$ cat src/rtl/xdma_ctrl_pkg.sv
// Shared widths, config register map, STATUS bit positions and FSM encoding for xdma_ctrl.
package xdma_ctrl_pkg;

    localparam int unsigned ADDR_W = 16;
    localparam int unsigned DATA_W = 32;

    localparam logic [1:0] XDMA_SRC    = 2'd0;
    localparam logic [1:0] XDMA_DST    = 2'd1;
    localparam logic [1:0] XDMA_LEN    = 2'd2;
    localparam logic [1:0] XDMA_STATUS = 2'd3;

    localparam int unsigned ST_BUSY = 0;
    localparam int unsigned ST_DONE = 1;
    localparam int unsigned ST_ERR  = 2;

    typedef enum logic [2:0] {
        S_IDLE = 3'd0,
        S_REQ  = 3'd1,
        S_RD   = 3'd2,
        S_CAP  = 3'd3,
        S_WR   = 3'd4,
        S_DONE = 3'd5
    } state_t;

endpackage

$ cat src/rtl/xdma_ctrl.sv
// Word-copy DMA initiator on the sel-based system bus, programmed through a 4-register config port.
// Optional XDMA_FILL_EN: LEN[DATA_W-1] selects fill mode (SRC value written to every DST word).
module xdma_ctrl
    import xdma_ctrl_pkg::*;
#(
    parameter int unsigned LEN_W = 16
) (
    input  logic              clk,
    input  logic              rst,
    input  logic              cfg_sel,
    input  logic              cfg_we,
    input  logic [1:0]        cfg_addr,
    input  logic [DATA_W-1:0] cfg_data_in,
    output logic [DATA_W-1:0] cfg_data_out,
    output logic              bus_req,
    input  logic              bus_gnt,
    output logic              sel,
    output logic              we,
    output logic [ADDR_W-1:0] addr,
    output logic [DATA_W-1:0] data_to_wr,
    input  logic [DATA_W-1:0] data_to_rd,
    input  logic              trap,
    output logic              busy
);

    state_t            state, state_nxt;
    logic [DATA_W-1:0] src, src_nxt, dst, dst_nxt;
    logic [LEN_W-1:0]  count, count_nxt;
    logic              fill, fill_nxt;
    logic              done, done_nxt, err, err_nxt;
    logic              bus_req_nxt, sel_nxt, we_nxt, busy_nxt;
    logic [ADDR_W-1:0] addr_nxt;
    logic [DATA_W-1:0] data_nxt;
    logic              idle, cfg_wr, start, trap_hit, word_done, active;

    // Next-state, register updates and next registered outputs
    always_comb begin
        state_nxt = state;
        src_nxt   = src;
        dst_nxt   = dst;
        count_nxt = count;
        fill_nxt  = fill;
        done_nxt  = done;
        err_nxt   = err;

        idle      = (state == S_IDLE) || (state == S_DONE);
        cfg_wr    = cfg_sel && cfg_we;
        start     = cfg_wr && idle && (cfg_addr == XDMA_LEN);
        trap_hit  = trap && ((state == S_RD) || (state == S_WR));
        word_done = (state == S_WR) && !trap;

        if (cfg_wr && idle && (cfg_addr == XDMA_SRC)) src_nxt = cfg_data_in;
        if (cfg_wr && idle && (cfg_addr == XDMA_DST)) dst_nxt = cfg_data_in;
        if (start) begin
            count_nxt = cfg_data_in[LEN_W-1:0];
`ifdef XDMA_FILL_EN
            fill_nxt  = cfg_data_in[DATA_W-1];
`else
            fill_nxt  = 1'b0;
`endif
        end
        if (word_done) begin
            if (!fill) src_nxt = src + DATA_W'(1);
            dst_nxt   = dst + DATA_W'(1);
            count_nxt = count - LEN_W'(1);
        end

        unique case (state)
            S_IDLE, S_DONE: begin
                if (start) state_nxt = (cfg_data_in[LEN_W-1:0] == '0) ? S_DONE : S_REQ;
                else       state_nxt = S_IDLE;
            end
            S_REQ: if (bus_gnt) state_nxt = fill ? S_WR : S_RD;
            S_RD:  state_nxt = trap ? S_IDLE : S_CAP;
            S_CAP: state_nxt = S_WR;
            S_WR: begin
                if (trap)                    state_nxt = S_IDLE;
                else if (count > LEN_W'(1))  state_nxt = fill ? S_WR : S_RD;
                else                         state_nxt = S_DONE;
            end
            default: state_nxt = S_IDLE;
        endcase

        // Software clear first so a same-cycle hardware event still wins
        if (cfg_wr && (cfg_addr == XDMA_STATUS)) begin
            if (cfg_data_in[ST_DONE]) done_nxt = 1'b0;
            if (cfg_data_in[ST_ERR])  err_nxt  = 1'b0;
        end
        if ((state_nxt == S_DONE) || trap_hit) done_nxt = 1'b1;
        if (trap_hit) err_nxt = 1'b1;

        active      = (state_nxt == S_REQ) || (state_nxt == S_RD) ||
                      (state_nxt == S_CAP) || (state_nxt == S_WR);
        bus_req_nxt = active;
        busy_nxt    = active;
        sel_nxt     = (state_nxt == S_RD) || (state_nxt == S_WR);
        we_nxt      = (state_nxt == S_WR);
        addr_nxt    = '0;
        if (state_nxt == S_RD) addr_nxt = src_nxt[ADDR_W-1:0];
        if (state_nxt == S_WR) addr_nxt = dst_nxt[ADDR_W-1:0];
        data_nxt    = data_to_wr;
        if (state == S_CAP)                data_nxt = data_to_rd;
        if (fill && (state_nxt == S_WR))   data_nxt = src_nxt;
    end

    // State and registered outputs
    always_ff @(posedge clk or posedge rst) begin
        if (rst) begin
            state      <= S_IDLE;
            src        <= '0;
            dst        <= '0;
            count      <= '0;
            fill       <= 1'b0;
            done       <= 1'b0;
            err        <= 1'b0;
            bus_req    <= 1'b0;
            sel        <= 1'b0;
            we         <= 1'b0;
            addr       <= '0;
            data_to_wr <= '0;
            busy       <= 1'b0;
        end else begin
            state      <= state_nxt;
            src        <= src_nxt;
            dst        <= dst_nxt;
            count      <= count_nxt;
            fill       <= fill_nxt;
            done       <= done_nxt;
            err        <= err_nxt;
            bus_req    <= bus_req_nxt;
            sel        <= sel_nxt;
            we         <= we_nxt;
            addr       <= addr_nxt;
            data_to_wr <= data_nxt;
            busy       <= busy_nxt;
        end
    end

    // Config read mux, combinational from cfg_addr
    always_comb begin
        cfg_data_out = '0;
        unique case (cfg_addr)
            XDMA_SRC: cfg_data_out = src;
            XDMA_DST: cfg_data_out = dst;
            XDMA_LEN: cfg_data_out = DATA_W'(count);
            default: begin
                cfg_data_out[ST_BUSY] = busy;
                cfg_data_out[ST_DONE] = done;
                cfg_data_out[ST_ERR]  = err;
            end
        endcase
    end

endmodule

$ cat config.mk
export PLATFORM = ihp-sg13g2
export DESIGN_NAME = xdma_ctrl
export DESIGN_NICKNAME = d
export VERILOG_FILES = /design/src/rtl/xdma_ctrl_pkg.sv /design/src/rtl/xdma_ctrl.sv
export SDC_FILE = /design/constraint.sdc
export NUM_CORES = 1
export LEC_CHECK = 0
export BUFFER_PORTS_ARGS = -buffer_cell sg13g2_buf_2
export CORE_MARGIN = 22
export CORE_UTILIZATION = 45
export DETAILED_ROUTE_END_ITERATION = 8
export GPL_ROUTABILITY_DRIVEN = 1
export PLACE_DENSITY = 0.64
export SYNTH_ARGS = -nofsm -noshare
export SYNTH_HDL_FRONTEND = slang
export SYNTH_SLANG_ARGS = --single-unit
$ cat constraint.sdc
create_clock -name clk -period 3.7 [get_ports clk]
set_input_delay 0.925 -clock clk [delete_from_list [all_inputs] [get_ports clk]]
set_output_delay 0.925 -clock clk [all_outputs]
set_load 0.1 [all_outputs]
* Word-level counts from Yosys, hierarchy flattened
Index checks and enable logic that the tools add are counted.
** Storage, ports and cells
- Register bits after elaboration :: 136
- Input bits :: 72
- Output and inout bits :: 84
- Word-level logic and storage cells :: 83
** Cells by class
- Add/sub/neg operators :: 3
- Order comparisons :: 1
- Equality and inequality tests :: 13
- Multiplexer cells :: 24
- Reductions and logical operators :: 29
** Operators with widths (number)
- two-way mux 32 bit :: 5
- case mux 29 bit (3 select lines) :: 1
- adder 32 x 1 -> 32 bit, second input constant :: 2
- two-way mux 16 bit :: 4
- greater-than comparator 16 x 1 -> 1 bit, second input constant :: 1
- zero test 16 bit :: 1
- subtractor 16 x 1 -> 16 bit, second input constant :: 1
- two-way mux 3 bit :: 5
- case mux 3 bit (5 select lines) :: 1
- nonzero test 2 bit :: 7
- == test 3 x 2 -> 1 bit, second input constant :: 4
- == test 3 bit, second input constant :: 4
- case mux 3 bit (3 select lines) :: 1
- logical AND 1 bit :: 8
- logical OR 1 bit :: 7
- == test 3 x 1 -> 1 bit, second input constant :: 2
- two-way mux 1 bit :: 6
- == test 2 bit, second input constant :: 2
- AND reduction 2 bit :: 2
- zero test 3 bit :: 1
- == test 2 x 1 -> 1 bit, second input constant :: 1
- zero test 2 bit :: 1
- two-way mux 2 bit :: 1
- OR reduction 2 bit :: 1
- zero test 1 bit :: 1

* Longest topological paths before layout
Gate-level depths: netlist of the first run.
- Word-level depth :: 10
- Depth in mapped cells :: 9
- Mapped depth without buffers :: 5

* Worst setup path after synthesis of the first run
No wires, ideal clock.
- Path type :: in2out
- Start point :: in cfg_addr[0]
- End point :: out cfg_data_out[22]
- Data arrival time :: 2112 ps
- Required time :: 2775 ps
- Slack :: 663 ps
- Stages on the path :: 6
- Buffers on the path :: 3
- Cell sequence :: buf_2 -> inv_1 -> buf_1 -> buf_1 -> nand2_1 -> a21oi_1
** On the way
- Cells in the longest elaborated chain, start to end :: 2
- Elaborated cells on any way between the ends :: 4
- Classes of those cells :: eq/ne (2); mux (1); reduce/logical (1)
** Ends and longest elaborated chain
- start: declaration :: line xdma_ctrl.sv:12 : input logic [1:0] cfg_addr,
- == test 2 bit (tied with other cells) :: line xdma_ctrl.sv:142 : unique case (cfg_addr)
- case mux 29 bit (3 select lines) (*) :: line xdma_ctrl.sv:142
- end: declaration :: line xdma_ctrl.sv:14 : output logic [DATA_W-1:0] cfg_data_out,
Every way passes the cells marked *; elsewhere a longest branch is shown, timed or not.

* Worst setup path in the final report of the first run
- Start point :: in cfg_addr[1]
- End point :: out cfg_data_out[12]
The elaborated chain is that of the path after synthesis.

==> results of run 1 <==
-- routing by layer --
metal   wire length, um  global-route usage (%)  vias to the layer above
Metal5               76                       0                        -
Metal1                -                       -                     3951
Metal3            18630                   17.10                      313
Metal4             1912                  0.3972                       16
Metal2            19620                   24.51                     3880
-- synth_stat cells (10+ instances only) --
cell,instances,area [um^2]
nor3_1,36,326.6
nor2b_1,13,117.9
and2_1,26,235.9
dfrbpq_1,136,6662
a21oi_1,63,571.5
nand2_1,103,747.5
and3_1,14,177.8
nor4_1,21,228.6
o21ai_1,62,562.5
nand3b_1,20,254.0
or4_1,10,145.2
nor2_1,40,290.3
inv_1,52,283.0
nand2b_1,15,136.1
mux2_1,41,743.9
nand3_1,62,562.5
a21o_1,21,266.7
buf_2,35,317.5
nand4_1,34,370.1
and4_1,19,275.8
buf_1,59,428.2
a221oi_1,22,319.3
a22oi_1,24,260.4
-- power groups by stage --
stage | combinational [mW] | clock (mW) | sequential [mW]
final | 2.46 | 1.85 | 3.38
after global routing | 2.60 | 1.93 | 3.44
after CTS | 2.46 | 1.85 | 3.37
after floorplan | 1.38 | 0 | 3.85
after detailed placement | 2.44 | 0 | 3.38
after global placement | 2.44 | 0 | 3.38
-- state kept, by name (all words and copies together), names as in the netlist --
signal	flops
done	1
data_to_wr	32
err	1
we	1
sel	1
addr	16
state	3
dst	32
count	16
busy	1
src	32
-- final cells by class --
class | instances | area (um^2) | area share (%)
flip-flops and latches | 136 | 6662 | 37.67
clock inverters | 8 | 43.55 | 0.2462
multi-input cells | 678 | 7089 | 40.08
repair buffers | 251 | 2103 | 11.89
clock buffers | 49 | 1504 | 8.505
inverters | 52 | 283.0 | 1.600
-- kinds of logic after synthesis --
group / count (synthesis) / synth area share (%)
multiplexers: 44 / 5.760
AND/OR/NAND/NOR: 439 / 28.23
AO/OA/AOI/OAI: 192 / 13.29
XOR/XNOR: 3 / 0.2923
buffers and inverters: 153 / 7.709
flip-flops: 136 / 44.72
-- final timing paths --
kind                                     to  slack, ns  cells past startpoint
setup / recovery           cfg_data_out[12]       0.81                      7
hold / removal                     count[6]       0.31                      2
setup reg to reg                   addr[13]       1.43                      6
hold reg to reg                    count[6]       0.31                      2
max in group asynchronous           src[19]       1.98                      5
min in group asynchronous            src[1]       0.92                      2
-- tightest hold or removal path: stages (launching register included) --
cell and delay [ns]:
dfrbpq_1 0.19, nand2_1 0.04, o21ai_1 0.05
-- metrics by stage --
| step | power (mW) | util, % | worst slack, ns | cells | hold WS [ns] |
|---|---|---|---|---|---|
| 2_1_floorplan | 5.239 | - | 0.2447 | 967 | 0.2733 |
| 5_1_grt | 7.975 | 54.86 | 0.7178 | 1174 | 0.3228 |
| 3_3_place_gp | 5.813 | 50.06 | 0.8400 | 1117 | 0.3070 |
| 4_1_cts | 7.676 | 54.86 | 0.8039 | 1174 | 0.3175 |
| 3_5_place_dp | 5.823 | 50.06 | 0.8050 | 1117 | 0.3087 |
| 6_report | 7.688 | 54.86 | 0.8106 | 1174 | 0.3133 |
-- layout by cell type, fill, tap and decap left out, types with 3 or more instances in the layout --
cell type    n
nor3_1      36
o21ai_1     62
mux4_1       3
nor4_2       4
nor4_1      21
nor2_1      40
buf_16      16
nand2_1    103
or4_1       10
buf_8       33
and4_1      19
a22oi_1     24
nor2b_1     13
and2_1      26
and3_1      14
nand2b_1    15
inv_1       60
a21o_1      21
a21oi_1     63
mux2_1      41
buf_2      155
a221oi_1    22
dfrbpq_1   136
nand3_1     62
buf_1       96
nand3b_1    20
or3_1        9
nand4_1     34
or2_1        9
==> metrics, run 1 <==
Max FO, Critical Path=8; DIE AREA=51060 um^2; Routed WL per cell=34.28 um; status=finished with violations; max_slew headroom=75.30%; CP endpoint kind=output pin; Post-CTS Resized=0; critical path startpoint=cfg_addr[1]; delay-heaviest family, CP=buffers and inverters; final wirelength=40.25 mm; Logic pwr share=31.9%; r2r startpoint=count[3]; # diodes=0; CP bufs+invs=4; max-cap violations=0; Initial DRC Count=574; max-slew violations=0; Lkg Pwr=1011 nW; Worst-Skew Late Latency=0.37 ns; grt ovf=0; Die Span Y=226.0 um; failing checks=max-fanout violations; Synth Flop Type=dfrbpq_1; final hold vios=0; Yosys warning count=1; share of cells above drive strength 1=18.06%; Longest Clk Path Bufs=3; P&R area growth vs syn=18.69%; Post-DP HPWL=31.62 mm; FMAX=346.1 MHz; Net Switching=2.843 mW; CTS root buf=buf_8; Worst EP arrival=1.96 ns; peak supply drop=15.07 mV; fillcell total=1820; Clock Skews=0.01197 ns; RSZ-0062 raised after global routing=no; synth unique cells=34; global-route wire length before repair=59.78 mm; remaining antenna violation count=0; max-fanout violation count=1; Sw Ratio=36.98%; Die Wd=226.0 um; Startpoint Class=primary input; CTS buffer count=49; # port buffers=155; Layout Nets=1240; clock power share=24.1%; worst endpoint required time=2.77 ns; Site Rows=47; effective utilization at floorplan=46.22%; initial antenna violation count=0; vias in the first global route=8168; GP Congestion=0.5920; vias=8160; CTS tree=done; GRT Overall Usage=10.30%; clk slew on worst S/H paths=0.03 ns; synthesized area per cell=15.41 um^2; DR vias/cell=6.951; #FFs+latches synth=136; max incr delay on CP=0.25 ns; Hold Startpoint=count[6]; Mapped Area=14900 um^2; drc violations=0; actual transition at the worst max-transition pin=0.6193 ns; Post-CTS Hold Fix Bufs=0; sequential-to-total area share from yosys stat=44.72%; net count after synthesis=1039; critical path type=in -> out; clock sink total=136; H-tree depth=5; Cell Area, Placed=16140 um^2; setup_tns=0 ns; Flop pwr share=44.0%; PD cells=434.7 nW/um^2; core area=32230 um^2; crit-path cells=buf_2, buf_1, buf_1, nand2b_1, a21oi_1, a21o_1, buf_2; drt pass-1 iters=5; post-layout minimum cycle time=2.889 ns; critical path's slowest cell=buf_1; Syn Inst Count=967; # setup viols final=0; post-route cell area=17690 um^2; io pins=156; Post-CTS Setup Inserts=0; tapcell count=0; internal power=4.844 mW; fin crit share=78.09%; HP Class=reg -> reg; largest net degree at the start of global routing=17
Note: power is estimated with default switching activity, not from simulation.
==> run 2: changes to the inputs <==
Clock period 3.7 ns to 2.8 ns, I/O delays scaled along.
==> metrics, run 2 (same netlist as run 1, synthesis figures left out) <==
status=finished with violations; failing checks=max-fanout violations; Die Span Y=226.0 um (unchanged); H-tree depth=5 (unchanged); DR vias/cell=6.917 (-0.49%); CTS root buf=buf_8; clk slew on worst S/H paths=0.03 ns (about the same); grt ovf=0 (unchanged); HP Class=reg -> reg; # port buffers=155 (unchanged); Post-CTS Setup Inserts=0 (unchanged); Site Rows=47 (unchanged); Routed WL per cell=34.19 um (-0.25%); share of cells above drive strength 1=18.30% (+0.24 points); clock sink total=136 (unchanged); Max FO, Critical Path=8 (unchanged); GP Congestion=0.5945 (+0.42%); max-slew violations=0 (unchanged); CP endpoint kind=output pin; Tot Pwr=10.46 mW (+36%); largest registers=data_to_wr: 32 flops, dst: 32 flops, src: 32 flops; P&R area growth vs syn=25.18%; Worst EP arrival=1.85 ns (-0.11 ns); PD cells=560.9 nW/um^2 (+29%); Layout Nets=1252 (+0.97%); vias=8203 (+0.53%); final hold vios=0 (unchanged); highest-count cells in the layout ignoring fill and taps=136 x dfrbpq_1, 135 x buf_2, 104 x buf_1; post-route cell area=18650 um^2 (+5.5%); remaining antenna violation count=0 (unchanged); DIE AREA=51060 um^2 (unchanged); Die Wd=226.0 um (unchanged); tapcell count=0 (unchanged); Lkg Pwr=984.3 nW (-2.7%); final wirelength=40.56 mm (+0.77%); Post-CTS Resized=0 (unchanged); actual transition at the worst max-transition pin=0.5506 ns (-0.06871 ns); CTS tree=done; initial antenna violation count=0 (unchanged); Post-DP HPWL=31.84 mm (+0.70%); most common cell after layout, fill and taps aside=dfrbpq_1; global-route wire length before repair=60.29 mm (+0.84%); Layout Utilization=57.86% (+3.0 points); fillcell total=1768 (-2.9%); drc violations=0 (unchanged); io pins=156 (unchanged); Worst-Skew Late Latency=0.38 ns (about the same); effective utilization at floorplan=46.22% (unchanged); CTS buffer count=49 (unchanged); Initial DRC Count=663 (+16%); drt pass-1 iters=4 (-1); setup_tns=0 ns (unchanged); GRT Overall Usage=10.42% (+0.12 points); # setup viols final=0 (unchanged); critical path type=in -> out; fin crit share=91.16%; vias in the first global route=8091 (-0.94%); max-cap violations=0 (unchanged); core area=32230 um^2 (unchanged); Clock Skews=0.02074 ns (+0.008769 ns); # diodes=0 (unchanged); peak supply drop=11.39 mV (-24%); Cell Area, Placed=17100 um^2 (+6.0%); max_slew headroom=78.04% (+2.7 points); max-fanout violation count=1 (unchanged); RSZ-0062 raised after global routing=no; largest net degree at the start of global routing=17 (unchanged); Post-CTS Hold Fix Bufs=0 (unchanged); FMAX=391.8 MHz; post-layout minimum cycle time=2.553 ns; Longest Clk Path Bufs=3 (unchanged); Startpoint Class=primary input; worst endpoint required time=2.10 ns (-0.67 ns)
==> run 2: changes by cell type in the layout (fill, tap and decap cells not counted) <==
cell / delta
inv_1: -1
buf_2: -20
buf_1: +8
inv_2: +1
buf_16: +24
==> run 2: stage by stage <==
stage          cells  worst slack [ns]  hold WS, ns
2_1_floorplan    967            0.2133       0.2733
3_3_place_gp    1129            0.3069       0.2971
3_5_place_dp    1129            0.2715       0.2973
4_1_cts         1186            0.2690       0.3052
5_1_grt         1186            0.1676       0.3274
6_report        1186            0.2474       0.3027
==> run 2: cell type report <==
type | instances | area [um^2] | share of cell area, %
Clock inverter | 8 | 43.55 | 0.2335
Inverter | 52 | 284.9 | 1.527
Sequential cell | 136 | 6662 | 35.72
Clock buffer | 49 | 1504 | 8.064
Timing Repair Buffer | 263 | 3068 | 16.45
Multi-Input combinational cell | 678 | 7089 | 38.01
==> run 2: power by group <==
part           switching, mW  internal [mW]  total [mW]
combinational           2.41           1.18        3.59
sequential             0.644           3.81        4.45
clock                  0.720           1.70        2.42
total                   3.77           6.69        10.5
==> run 2: per-layer routing <==
| layer | GRT usage, % | wire, um | share of wire, % | vias up |
|---|---|---|---|---|
| Metal1 | - | - | - | 3982 |
| Metal3 | 16.56 | 18190 | 45 | 357 |
| Metal2 | 25.66 | 19800 | 49 | 3856 |
| Metal5 | 0 | 40 | 0.099 | - |
| Metal4 | 0.4922 | 2527 | 6.2 | 8 |
==> run 2: path summary, 6_finish.rpt <==
kind	startpoint	endpoint	slack, ns	cells past startpoint
setup / recovery	cfg_addr[0]	cfg_data_out[3]	0.25	7
hold / removal	err	err	0.30	2
setup reg to reg	count[3]	addr[12]	0.87	6
hold reg to reg	err	err	0.30	2
max in group asynchronous	rst	dst[20]	1.49	5
min in group asynchronous	rst	data_to_wr[17]	0.61	2
==> run 2: worst max-delay path: stages <==
cell and delay [ns]:
buf_2 0.13, inv_1 0.23, nor2_1 0.15, buf_1 0.24, nand2_1 0.10, o21ai_1 0.13, buf_16 0.16
==> run 3: changes to the inputs <==
Settings changed: REMOVE_ABC_BUFFERS from default to 1.
==> metrics, run 3 (same netlist as run 1, synthesis figures left out) <==
status=finished with violations; failing checks=max-fanout violations; DIE AREA=51060 um^2 (unchanged); Critical Path Most Common Cell=buf_2; Tot Pwr=10.51 mW (+0.44%); largest registers=data_to_wr: 32 flops, dst: 32 flops, src: 32 flops; io pins=156 (unchanged); Cell Area, Placed=17320 um^2 (+1.3%); CTS buffer count=49 (unchanged); Sw Ratio=35.82% (-0.25 points); clock sink total=136 (unchanged); DR vias/cell=6.887 (-0.42%); Metal2 WL=18.45 mm (-6.8%); hold path depth=2 (unchanged); Die Span Y=226.0 um (unchanged); Post-DP HPWL=30.81 mm (-3.2%); CTS root buf=buf_8; Routed WL per cell=33.00 um (-3.5%); highest-count cells in the layout ignoring fill and taps=136 x dfrbpq_1, 134 x buf_2, 103 x nand2_1; delay-heaviest family, CP=buffers and inverters; FMAX=398.7 MHz (+1.8%); H-tree depth=5 (unchanged); tapcell count=0 (unchanged); effective utilization at floorplan=46.22% (unchanged); clk slew on worst S/H paths=0.02 ns (about the same); # port buffers=155 (unchanged); Logic pwr share=34.8% (+0.5 points); global-route wire length before repair=58.77 mm (-2.5%); Post-CTS Resized=0 (unchanged); Hold Startpoint=err; # diodes=0 (unchanged); worst endpoint required time=2.10 ns (about the same); Post-CTS Setup Inserts=0 (unchanged); final wirelength=39.24 mm (-3.2%); R2R setup slack=0.74 ns (-0.13 ns); critical path's slowest cell=nor2_1; remaining antenna violation count=0 (unchanged); fillcell total=1758 (-0.57%); internal power=6.743 mW (+0.84%); core area=32230 um^2 (unchanged); Startpoint Class=primary input; r2r worst-path depth=6 (unchanged); post-layout minimum cycle time=2.508 ns (-0.04436 ns); initial antenna violation count=0 (unchanged); CTS tree=done; Layout Nets=1255 (+0.24%); peak supply drop=8.012 mV (-30%); vias=8189 (-0.17%); Final Non-Filler Cells=1189 (+0.25%); Lkg Pwr=975.2 nW (-0.93%); max_slew headroom=81.23% (+3.2 points); fin crit share=89.58% (-1.6 points); r2r startpoint=dst[0]; multi-input combinational cell area=7089 um^2 (unchanged); actual transition at the worst max-transition pin=0.4707 ns (-0.07988 ns); Worst-Skew Late Latency=0.37 ns (about the same); max-fanout violation count=1 (unchanged); clock power share=23.1% (about the same); Initial DRC Count=543 (-18%); CP bufs+invs=4 (unchanged); GRT Overall Usage=10.06% (-0.35 points); grt ovf=0 (unchanged); Post-CTS Hold Fix Bufs=0 (unchanged); GP Congestion=0.5676 (-4.5%); crit-path cells=buf_2, inv_1, nor2_1, buf_2, nand2_1, o21ai_1, buf_16; largest net degree at the start of global routing=17 (unchanged); max-slew violations=0 (unchanged); Metal4 WL=1.775 mm (-30%); hold_ws=0.3105 ns (+0.007761 ns); Site Rows=47 (unchanged); Die Wd=226.0 um (unchanged); critical path type=in -> out; CP endpoint kind=output pin; hold path endpoint=err; max incr delay on CP=0.24 ns (about the same); post-route cell area=18870 um^2 (+1.2%); most common cell after layout, fill and taps aside=dfrbpq_1; Net Switching=3.764 mW (-0.26%); RSZ-0062 raised after global routing=no; P&R area growth vs syn=26.63%; Longest Clk Path Bufs=3 (unchanged); dpl cells=1132 (+0.27%); FF+latch area=6662 um^2 (unchanged); Worst EP arrival=1.81 ns (-0.04 ns); drt pass-1 iters=4 (unchanged); PD cells=556.9 nW/um^2 (-0.71%); HP Class=reg -> reg; setup_tns=0 ns (unchanged); # setup viols final=0 (unchanged); max-cap violations=0 (unchanged); routed wl Metal3=18.83 mm (+3.5%); drc violations=0 (unchanged); Max FO, Critical Path=8 (unchanged); Reg-to-Reg End=dst[23]; Flop pwr share=42.1% (-0.5 points); share of cells above drive strength 1=18.59% (+0.29 points); final hold vios=0 (unchanged); Clock Skews=0.007851 ns (-0.01289 ns); vias in the first global route=8060 (-0.38%)
run 3: cell count changes in the layout (fill, tap and decap cells not counted), sizes merged:
cell / delta
buf: +3
run 3: layer usage:
metal / vias up / share of wire (%) / track usage [%]
Metal1: 3987 / - / -
Metal2: 3876 / 47 / 23.62
Metal3: 309 / 48 / 17.05
Metal4: 17 / 4.5 / 0.1468
Metal5: - / 0.45 / 0.1155
run 3: area by class of cell:
cell class | count | area share [%]
Clock buffer | 49 | 7.972
Clock inverter | 8 | 0.2308
Inverter | 52 | 1.500
Multi-Input combinational cell | 678 | 37.57
Sequential cell | 136 | 35.31
Timing Repair Buffer | 266 | 17.42
run 3: worst max path at each step:
stage	start	cells past startpoint	slack, ns	end
after global placement	cfg_addr[0]	7	0.38	cfg_data_out[5]
final	cfg_addr[0]	7	0.29	cfg_data_out[6]
after floorplan	rst	1	-0.43	addr[0]
after detailed placement	cfg_addr[0]	7	0.32	cfg_data_out[4]
after CTS	cfg_addr[0]	7	0.30	cfg_data_out[4]
after global routing	cfg_addr[0]	7	0.19	cfg_data_out[5]
run 3: power groups by stage:
stage | clock network (mW) | registers (mW) | logic, mW
after floorplan | 0 | 5.26 | 1.48
after global routing | 2.54 | 4.50 | 3.85
after detailed placement | 0 | 4.42 | 3.64
after global placement | 0 | 4.41 | 3.63
after CTS | 2.44 | 4.40 | 3.66
final | 2.43 | 4.42 | 3.66
run 3: worst register-to-register path, stage by stage, from the launching register on:
cell and delay (ns):
dfrbpq_1 0.27, nand4_1 0.36, nor4_2 0.49, buf_1 0.27
nand4_1 0.30, nor3_1 0.15, nand3b_1 0.10
run 3: stage by stage:
| stage | util (%) | setup slack, ns |
|---|---|---|
| CTS | 58.53 | 0.3049 |
| global route | 58.53 | 0.1883 |
| floorplan | - | -0.4303 |
| global placement | 53.73 | 0.3799 |
| finish | 58.53 | 0.2918 |
| detailed placement | 53.73 | 0.3220 |
